[src/rtl/stream_mux_rr.sv]
// rtl/stream_mux_rr.sv - N-channel stream multiplexer with fixed-select and round-robin arbitration
module stream_mux_rr #(
    parameter int WIDTH = 8,
    parameter int N     = 4,
    parameter int SELW  = 2
) (
    input  logic                 clk,
    input  logic                 rst,
    input  logic                 mode,
    input  logic [SELW-1:0]      sel,
    input  logic [N*WIDTH-1:0]   in_data,
    input  logic [N-1:0]         in_valid,
    output logic [N-1:0]         in_ready,
    output logic [WIDTH-1:0]     out_data,
    output logic [SELW-1:0]      out_ch,
    output logic                 out_valid,
    input  logic                 out_ready
);

    logic [SELW-1:0]  ptr;
    logic [SELW-1:0]  gidx;
    logic [SELW-1:0]  cand;
    logic             found;
    logic             load;
    logic             xfer;
    int               sum;
    logic [WIDTH-1:0] ch_data [N];

    for (genvar g = 0; g < N; g++) begin : g_unpack
        assign ch_data[g] = in_data[g*WIDTH +: WIDTH];
    end

    // Round-robin searches ptr+1 .. ptr+N so the last winner has lowest priority.
    always_comb begin
        found = 1'b0;
        gidx  = '0;
        cand  = '0;
        sum   = 0;
        if (mode) begin
            for (int k = 1; k <= N; k++) begin
                sum = int'(ptr) + k;
                if (sum >= N) begin
                    sum = sum - N;
                end
                cand = SELW'(sum);
                if (!found && in_valid[cand]) begin
                    found = 1'b1;
                    gidx  = cand;
                end
            end
        end else begin
            if (int'(sel) < N && in_valid[sel]) begin
                found = 1'b1;
                gidx  = sel;
            end
        end
    end

    assign load     = !out_valid || out_ready;
    assign xfer     = load && found && !rst;
    assign in_ready = xfer ? (N'(1) << gidx) : '0;

    always_ff @(posedge clk) begin
        if (rst) begin
            out_valid <= 1'b0;
            out_data  <= '0;
            out_ch    <= '0;
            ptr       <= SELW'(N - 1);
        end else if (load) begin
            if (found) begin
                out_valid <= 1'b1;
                out_data  <= ch_data[gidx];
                out_ch    <= gidx;
                ptr       <= gidx;
            end else begin
                out_valid <= 1'b0;
            end
        end
    end

endmodule

[config.mk]
export PLATFORM = asap7
export DESIGN_NAME = stream_mux_rr
export DESIGN_NICKNAME = d
export VERILOG_FILES = /design/src/rtl/stream_mux_rr.sv
export SDC_FILE = /design/constraint.sdc
export NUM_CORES = 1
export LEC_CHECK = 0
export ABC_AREA = 1
export ABC_CLOCK_PERIOD_IN_PS = 270
export CAP_MARGIN = 20
export CORE_ASPECT_RATIO = 1.25
export CORE_UTILIZATION = 50
export CORNER = BC
export CTS_BUF_LIST = BUFx8_ASAP7_75t_R
export DETAILED_ROUTE_END_ITERATION = 8
export DONT_BUFFER_PORTS = 1
export PLACE_DENSITY = 0.69
export SLEW_MARGIN = 30
export SYNTH_ARGS = -nofsm -noshare
export SYNTH_HDL_FRONTEND = slang
export SYNTH_SLANG_ARGS = --single-unit
export TNS_END_PERCENT = 100
[constraint.sdc]
# times in ps, capacitances in fF
create_clock -name clk -period 270 [get_ports clk]
set_clock_uncertainty 15 [all_clocks]
set_input_delay 40.5 -clock clk [delete_from_list [all_inputs] [get_ports clk]]
set_output_delay 40.5 -clock clk [all_outputs]
set_load 2 [all_outputs]
==> results of run 1 <==
state kept, by name, indices dropped and copies added, names as in the netlist:
signal     flops
out_ch         2
out_data       8
out_valid      1
ptr            2
synthesized netlist by cell type:
library cell	n	area share
AND2x2	3	0.012
AND4x1	4	0.018
AO21x1	15	0.059
AOI21x1	33	0.17
BUFx12f	2	0.023
BUFx2	4	0.013
BUFx3	2	0.0078
BUFx6f	1	0.0065
DFFHQNx1	13	0.17
INVx1	27	0.053
INVx2	1	0.0026
INVx3	2	0.0065
INVx4	1	0.0039
NAND2x1	40	0.16
NAND2x2	15	0.098
NOR2x1	21	0.082
NOR2x2	5	0.033
NOR3x1	1	0.0072
OA21x2	5	0.023
OAI21x1	9	0.047
XOR2x2	1	0.0072
worst min-delay path by stage:
stage,startpoint,end,slack [ps],cells after the start
after floorplan,out_data[0],out_data[0],29,2
after global placement,out_data[1],out_data[1],30,2
after detailed placement,out_data[1],out_data[1],30,2
after CTS,out_ready,out_valid,5,2
after global routing,rst,ptr[1],5,2
final,rst,ptr[1],5,2
cells by family after synthesis:
family	Yosys count
and+or+nand+nor	89
xor gates and xnor gates	1
DFF	13
AOI/OAI and AO/OA	62
buffers and inverters	40
worst max-delay path, stage by stage, from the launching register on:
cell	delay, ps
DFFHQNx2	56
INVx4	18
NAND2x1	13
NAND2x2	17
OA21x2	20
OAI21x1	9
AOI21x1	11
AOI21x1	18
INVx3	10
AND4x1	27
power by group through the flow:
stage	Combinational, mW	Sequential (mW)	Clock [mW]
after floorplan	0.223	0.0989	0
after global placement	0.234	0.101	0
after detailed placement	0.237	0.101	0
after CTS	0.253	0.0992	0.0782
after global routing	0.261	0.0998	0.0805
final	0.250	0.0990	0.0776
timing repair:
item	in CTS	in global routing
endpoints found under the setup margin	4	12
hold buffers	1	0
cloned	1	0
pin swaps	12	2
setup buffers	7	2
endpoints found under the hold margin	8	0
resized for setup	4	0
layout by cell type (no fill, tap or decap):
cell type	netlist	final
XOR2x2	1	1
NAND2x2	15	17
NOR2x2	5	5
OA21x2	5	5
DFFHQNx2	0	1
BUFx3	2	15
INVx4	1	1
OAI21x1	9	9
AND2x2	3	3
AOI21x1	33	33
INVx3	2	2
DFFHQNx1	13	12
NOR3x1	1	1
BUFx6f	1	3
BUFx8	0	3
NAND2x1	40	38
INVx2	1	2
AO21x1	15	15
NOR2x1	21	21
AND4x1	4	4
BUFx2	4	1
INVx1	27	27
per-stage QoR:
step	setup WS, ps	setup TNS [ps]	std cells	utilization	instance area [sq um]
final	-21.8	-90.5	273	0.585	25.3
after CTS	-20.3	-77.8	273	0.587	25.4
after detailed placement	1.39	0	260	0.553	23.9
after global placement	5.23	0	260	0.553	23.9
after floorplan	-17.7	-35.4	205	-	22.5
after global routing	-31.7	-198	273	0.585	25.3
metal layers:
layer  vias up  GRT usage  share of wire
M3          93      0.203           0.55
M5           0     0.0412          0.069
M1         673          -              -
M4          37     0.0391          0.091
M6           0          0              0
M2         857      0.131           0.28
M7           -          0              0
layout make-up:
type                       count  area [sq um]  area share
multi-input combinational    152          16.1       0.635
sequential                    13          3.81       0.150
timing repair buffer          19          1.82      0.0719
tap                           54          1.57      0.0621
inverter                      31          1.49      0.0587
clock buffer                   3         0.525      0.0207
clock inverter                 1        0.0437     0.00173
==> metrics.md, run 1 <==
| Metric | Value |
|---|---|
| Required time worst endpoint | about 210 ps |
| Die Width | 7.98 microns |
| CP arrival | 236 ps |
| Clock latency on the worst-skew pair | 33 ps |
| Status | finished, violations left |
| Final-stage net count | 262 |
| Pint | 0.233 mW |
| Row count | 27 |
| Final Hold Vio Count | 0 |
| Class of the worst hold path | input port to flip-flop |
| H-tree depth | 1 |
| VDD IR max | 3070 uV |
| Clk slew on worst S/H paths | between 9 and 10 ps |
| CP Max Fanout | 6 |
| Slew margin rel. | 0.885 |
| Xor/xnor share of the synthesized area | 0.00717 |
| Post-synthesis simple-gate area fraction | 0.406 |
| Hold Slack | 5.50 ps |
| Violated checks | negative setup slack |
| Adder-Cell Fraction of Synth Area | 0 |
| Unrepaired setup endpoints after global routing | yes |
| DRC | 0 |
| Final Max Tran Viols | 0 |
| Via density | 6.08 |
| Vias in the first global route | around 1.7k |
| Setup ws final | -21.8 ps |
| Synth Net Count | 247 |
| Worst r2r src | ptr[0] |
| Grt ovf | 0 |
| Compound-Gate Fraction of Synth Area | 0.301 |
| Cell Area, Synth | 22.4 sq um |
| Top Ports | 57 |
| Ratio of cells with drive above 1 in the final layout | 0.269 |
| Initial DRC Count | 3 |
| Final wirelength | about 500 microns |
| WL/cell | 1.80 microns |
| Main combinational cell family by area after synthesis | simple AND/OR/NAND/NOR gates |
| Worst Max-Slew Pin Slew | 36.7 ps |
| Reg-to-Reg End | out_data[5] |
| CP Class | flip-flop to output port |
| CP startpoint kind | flip-flop |
| Top achievable clock speed | 3.43 GHz |
| Comb pwr share | 0.586 |
| First-pass GRT wire length | 805 microns |
| P_sw | 0.193 mW |
| Max-Cap Viols | 0 |
| Synth warn | 1 |
| Seq cells post-synth | 13 |
| IO Port Bufs | 0 |
| Sw Share | 0.453 |
| Total die area | 75.7 sq um |
| CTS root buffer | BUFx8 |
| Core area | approximately 43 sq um |
| Final period utilization | 1.08 |
| Sequential share of power | 0.232 |
| M4 Wirelength | 45 microns |
| Overall global routing resource usage | 0.0856 |
| Critical path capture point type | output port |
| Inserted Clock Buffers | 3 |
| Sink Count | 13 |
| Fin crit period | 292 ps |
| Sequential fraction of the synthesis area | 0.169 |
| Fillers | 251 |
| Post-synth cell types | 21 |
| Post-route ant nets | 0 |
| WL M3 | 273 microns |
| Reg2reg setup slack | -2 ps |
| TritonRoute pass-1 iters | 4 |
| Cell count after synthesis | 205 |
| Die Ht | around 9.5 microns |
| Post-DP HPWL | 419 microns |
| CTS tree | built |
| Endpoints failing setup | 9 |
| Gpl congestion | between 0.5 and 0.6 |
| Ant diodes | 0 |
| Vias | 1660 |
| Worst r2r path cells | 14 |
| Critical Path End | in_ready[1] |
| Initial Util | 0.517 |
| Total power | around 0.43 mW |
| Clock share of power | 0.182 |
| Crit path from | ptr[0] |
| PD cells | approximately 17000 mW/mm^2 |
| Static leakage | 15.2 nW |
| Max Buffers Root-to-Sink | 2 |
| Wl on M2 | 139 microns |
| Largest net degree at the start of global routing | 17 |
| Syn Area/Cell | roughly 0.11 sq um |
| Area grow syn2layout | 13.3% |
(Power assumes the default switching activity.)
==> run 2: changes to the inputs <==
--- a/config.mk
+++ b/config.mk
@@ -9,12 +9,12 @@
 export ABC_CLOCK_PERIOD_IN_PS = 270
 export CAP_MARGIN = 20
 export CORE_ASPECT_RATIO = 1.25
-export CORE_UTILIZATION = 50
+export CORE_UTILIZATION = 58
 export CORNER = BC
 export CTS_BUF_LIST = BUFx8_ASAP7_75t_R
 export DETAILED_ROUTE_END_ITERATION = 8
 export DONT_BUFFER_PORTS = 1
-export PLACE_DENSITY = 0.69
+export PLACE_DENSITY = 0.78
 export SLEW_MARGIN = 30
 export SYNTH_ARGS = -nofsm -noshare
 export SYNTH_HDL_FRONTEND = slang
==> run 2 against run 1 <==
The flow still finishes with violations (negative setup slack). Critical path depth is the same. Design area grew 1.0%. Sequential share of layout area shrank 0.15 points. Count of clock-buffer cells in the layout is the same. Combinational power grew 4%. Largest cell class unchanged.
==> metrics.md, run 2 (synthesized netlist as in run 1, its figures left out) <==
| Metric | Value |
|---|---|
| Commonest non-fill, non-tap cell in the layout | NAND2x1 |
| Post-route ant nets | 0 |
| Area grow syn2layout | 14.5% |
| CP arrival | 239 ps |
| CTS root buffer | BUFx8 |
| Commonest cells after routing, fill and taps aside | NAND2x1, AOI21x1, INVx1 |
| Final period utilization | 1.09 |
| Endpoints failing setup | 12 |
| H-tree depth | 1 |
| Biggest register | out_data |
| Max Buffers Root-to-Sink | 2 |
| Sink Count | 13 |
| Worst Max-Slew Pin Slew | between 30 and 40 ps |
| Die Ht | 8.94 microns |
| Inserted Clock Buffers | 3 |
| VDD IR max | 6910 uV |
| M4 Track Usage GR | 0.0375 |
| Max FFs per register | 8 |
| PD cells | 17100 mW/mm^2 |
| Worst slack, placed | -1.93 ps |
| Critical path capture point type | output port |
| Vias | 1700 |
| Final core utilization | 0.689 |
| Status | finished, violations left |
| Post-DP HPWL | 402 microns |
| Final Max Tran Viols | 0 |
| Die Width | 7.55 microns |
| Setup ws final | -24.9 ps |
| Peak-usage layer in the global routing report | M3 |
| Required time worst endpoint | 215 ps |
| Grt M2 use | 0.139 |
| WL/cell | approximately 1.8 microns |
| Total power | 0.438 mW |
| M3 GRT Util | 0.216 |
| Ant diodes | 0 |
| Gpl congestion | just over 0.5 |
| Class of the worst hold path | input port to flip-flop |
| Final Hold Vio Count | 0 |
| Final-stage net count | roughly 270 |
| Fillers | approximately 220 |
| DP Cell Count | approximately 260 |
| TritonRoute pass-1 iters | 2 |
| IO Port Bufs | 0 |
| Overall global routing resource usage | 0.0907 |
| Total die area | 67.6 sq um |
| Ratio of cells with drive above 1 in the final layout | 0.270 |
| Initial DRC Count | 14 |
| Core area | 37.2 sq um |
| CP Class | flip-flop to output port |
| Violated checks | negative setup slack |
| Largest net degree at the start of global routing | 17 |
| Clock latency on the worst-skew pair | 33 ps |
| Static leakage | 15.6 nW |
| CP startpoint kind | flip-flop |
| Post-route insts no fill | approximately 270 |
| Vias in the first global route | 1765 |
| Top achievable clock speed | 3.39 GHz |
| Initial Util | 0.602 |
| Final wirelength | ~480 microns |
| CP Max Fanout | 7 |
| Slew margin rel. | 0.882 |
| Grt ovf | 0 |
| Via density | 6.25 |
| First-pass GRT wire length | 776 microns |
| Unrepaired setup endpoints after global routing | yes |
| DRC | 0 |
| Regs by FF count | out_data: 8 flops, out_ch: 2 flops, ptr: 2 flops |
| Max-Cap Viols | 0 |
| CTS tree | built |
| Top Ports | 57 |
| Fin crit period | 295 ps |
| Clk slew on worst S/H paths | 10 ps |
| Row count | 25 |
==> run 2: cell types whose count changed in the layout (fill, tap and decap cells not counted), sizes merged <==
cell	previous run	this run
BUF	22	25
==> run 2: layout make-up <==
| type | count | area, sq um | share of cell area |
|---|---|---|---|
| Multi-Input combinational cell | 152 | 16.0 | 0.624 |
| Timing Repair Buffer | 22 | 2.32 | 0.0905 |
| Clock inverter | 1 | 0.0583 | 0.00228 |
| Clock buffer | 3 | 0.525 | 0.0205 |
| Tap cell | 50 | 1.46 | 0.0569 |
| Sequential cell | 13 | 3.81 | 0.149 |
| Inverter | 31 | 1.47 | 0.0575 |
==> run 2: metal layers <==
layer	up-vias	wire length (microns)
M1	679	-
M2	894	129
M3	97	273
M4	30	45
M5	0	32
M6	0	0
M7	-	0
==> run 2: path summary, 6_finish.rpt <==
kind,to,from,slack (ps),cells past startpoint
max,in_ready[1],ptr[0],-25,9
min,out_valid,out_ready,4,2
max reg2reg,out_data[3],ptr[0],-12,15
min reg2reg,out_data[1],out_data[1],31,2
==> run 2: repair_timing <==
action	4_1_cts	5_1_grt
hold buffers	1	0
pin swaps	15	9
endpoints found under the setup margin	4	12
hold endpoints to repair	8	0
resized for setup	1	0
gates cloned	0	0
setup buffers	8	3
==> run 2: critical path: stages (launching register included) <==
cell,delay (ps)
DFFHQNx2,56
BUFx6f,24
NAND2x2,14
AOI21x1,10
NOR2x1,17
AOI21x1,14
AOI21x1,12
AOI21x1,18
INVx3,10
AND4x1,28
==> run 2: through the flow <==
step / area [sq um] / TNS (ps) / hold slack, ps
6_report: 25.6 / -168 / 3.53
5_1_grt: 25.6 / -266 / 3.94
4_1_cts: 25.3 / -97.6 / 3.41
3_5_place_dp: 23.9 / -2.35 / 30.1
3_3_place_gp: 23.9 / 0 / 30.0
2_1_floorplan: 22.5 / -35.4 / 29.1
==> run 2: power by group <==
part           internal (mW)  switching [mW]
registers             0.0902         0.00844
logic                  0.101           0.160
clock network         0.0514          0.0271
==> run 3: changes to the inputs <==
--- a/config.mk
+++ b/config.mk
@@ -8,8 +8,11 @@
 export ABC_AREA = 1
 export ABC_CLOCK_PERIOD_IN_PS = 270
 export CAP_MARGIN = 20
+export CELL_PAD_IN_SITES_DETAIL_PLACEMENT = 1
+export CELL_PAD_IN_SITES_GLOBAL_PLACEMENT = 1
 export CORE_ASPECT_RATIO = 1.25
-export CORE_UTILIZATION = 58
+export CORE_MARGIN = 1.2
+export CORE_UTILIZATION = 43
 export CORNER = BC
 export CTS_BUF_LIST = BUFx8_ASAP7_75t_R
 export DETAILED_ROUTE_END_ITERATION = 8
==> run 3 against run 2 <==
The flow still finishes with violations (negative setup slack). Global-route usage shrank 2.0 points. Via count decreased by 2.2%. First-iteration DRC count up 14%. Design area increased by 1.9%. Clock power increased by 0.6%. Critical path depth is 2 higher. Maximum frequency grew 1.2%. Critical endpoint is now in_ready[0].
==> metrics.md, run 3 (synthesized netlist as in run 1, its figures left out) <==
| Metric | Value |
|---|---|
| Status | finished, violations left |
| Violated checks | negative setup slack |
| CTS tree | built |
| Hold path cells | 2 |
| TritonRoute pass-1 iters | 3 |
| CP max stage delay | 43 ps |
| Endpoints failing setup | 4 |
| Core area | 49.9 sq um |
| Post-route insts no fill | 281 |
| Worst r2r path cells | 14 |
| Ratio of cells with drive above 1 in the final layout | 0.287 |
| Ant diodes | 0 |
| Die Width | about 8.9 microns |
| Top Ports | 57 |
| Max FFs per register | 8 |
| CTS root buffer | BUFx8 |
| Row count | 29 |
| Total die area | between 90 and 100 sq um |
| Gpl congestion | 0.528 |
| Fin crit period | 291 ps |
| First-pass GRT wire length | between 800 and 900 microns |
| PD cells | 16800 mW/mm^2 |
| Final period utilization | 1.08 |
| CP bufs+invs | 4 |
| Commonest cells after routing, fill and taps aside | NAND2x1, AOI21x1, INVx1 |
| Initial DRC Count | 16 |
| Overall global routing resource usage | 0.0710 |
| Grt ovf | 0 |
| Vias in the first global route | between 1.5k and 2k |
| Worst path cell trace | BUFx6f -> BUFx4f -> NAND2x2 -> AOI21x1 -> NOR2x1 -> BUFx3 -> AOI21x1 -> NAND2x1 -> AOI21x1 -> BUFx6f -> AND4x1 |
| Area grow syn2layout | 16.6% |
| Commonest non-fill, non-tap cell in the layout | NAND2x1 |
| Regs by FF count | out_data: 8 flops, out_ch: 2 flops, ptr: 2 flops |
| Critical path capture point type | output port |
| Clk slew on worst S/H paths | a little under 10 ps |
| Initial Util | 0.448 |
| Final-stage net count | 266 |
| Cell area after layout | 26.1 sq um |
| Biggest register | out_data |
| WL/cell | 1.85 microns |
| Final Hold Vio Count | 0 |
| Hold EP | out_valid |
| Slew margin rel. | 0.885 |
| Unrepaired setup endpoints after global routing | yes |
| H-tree depth | 1 |
| Slowest stage cell, crit path | DFFHQNx2 |
| Reg2reg setup slack | 6 ps |
| Worst slack, placed | roughly 0.14 ps |
| VDD IR max | 3310 uV |
| Largest net degree at the start of global routing | 15 |
| Final wirelength | just over 500 microns |
| Hold path start | out_ready |
| DRC | 0 |
| Required time worst endpoint | 215 ps |
| Worst Max-Slew Pin Slew | approximately 37 ps |
| Static leakage | 15.8 nW |
| Max-Cap Viols | 0 |
| Post-route ant nets | 0 |
| Sink Count | 13 |
| Clock latency on the worst-skew pair | 33 ps |
| Area after DPL | 24.3 sq um |
| CP startpoint kind | flip-flop |
| Critical path's top delay family | buffers and inverters |
| CP Class | flip-flop to output port |
| Post-DP HPWL | 422 microns |
| Vias | 1663 |
| Hold Slack | 5.31 ps |
| Crit path from | ptr[0] |
| IO Port Bufs | 0 |
| Inserted Clock Buffers | 3 |
| Reg-to-Reg End | out_ch[1] |
| CP Max Fanout | 5 |
| Worst r2r src | ptr[0] |
| DP Cell Count | roughly 270 |
| Final Max Tran Viols | 0 |
| CP arrival | between 200 and 250 ps |
| CP dominant cell by count | AOI21x1 |
| Via density | 5.92 |
| Max Buffers Root-to-Sink | 2 |
| Die Ht | ~10 microns |
| Setup ws final | -21.3 ps |
| Total power | 0.439 mW |
| Top achievable clock speed | about 3.4 GHz |
| Class of the worst hold path | input port to flip-flop |
-- run 3: cell count changes in the layout (fill, tap and decap cells not counted), sizes merged --
cell	previous run	this run
BUF	25	26
-- run 3: where the power goes --
| part | leakage (nW) | internal (mW) | total, mW | switching [mW] |
|---|---|---|---|---|
| combinational | 13.3 | 0.101 | 0.263 | 0.162 |
| clock | 0.473 | 0.0511 | 0.0790 | 0.0279 |
| sequential | 2.07 | 0.0901 | 0.0967 | 0.00655 |
-- run 3: metrics by stage --
| stage | TNS, ps | util |
|---|---|---|
| floorplan | -35.4 | - |
| global route | -126 | 0.523 |
| finish | -82.5 | 0.523 |
| global placement | 0 | 0.487 |
| CTS | -76.8 | 0.520 |
| detailed placement | 0 | 0.487 |
-- run 3: per-layer routing --
metal,GRT usage,wire length [microns]
M5,0.0269,33
M2,0.122,171
M6,0,0
M4,0.0311,43
M3,0.161,270
M7,0,0
-- run 3: how the worst max path moves through the flow --
stage | endpoint | slack, ps | depth (start not counted)
2_1_floorplan | in_ready[1] | -18 | 10
3_3_place_gp | in_ready[0] | 4 | 11
3_5_place_dp | in_ready[0] | 0.1 | 11
4_1_cts | in_ready[0] | -21 | 11
5_1_grt | in_ready[0] | -30 | 11
6_report | in_ready[0] | -21 | 11
-- run 3: layout make-up --
cell class                 count  area, sq um
tap                           58         1.69
clock buffer                   3        0.525
timing repair buffer          23         2.32
multi-input combinational    152         16.2
inverter                      31         1.50
fill                         386         23.8
clock inverter                 1       0.0437
sequential                    13         3.81
-- run 3: timing repair --
action | in CTS | in global routing
gates cloned | 1 | 0
hold buffers | 1 | 0
pin swaps | 5 | 1
setup buffers | 8 | 1
endpoints found under the hold margin | 8 | 0
resized for setup | 6 | 2
setup endpoints to repair | 4 | 7
-- run 3: worst register-to-register path, delay by kind of cell (launching register included) --
family	cells	stage delay (ps)
buf+inv	5	80
simple gates	4	50
flops	1	44
compound gates	5	68
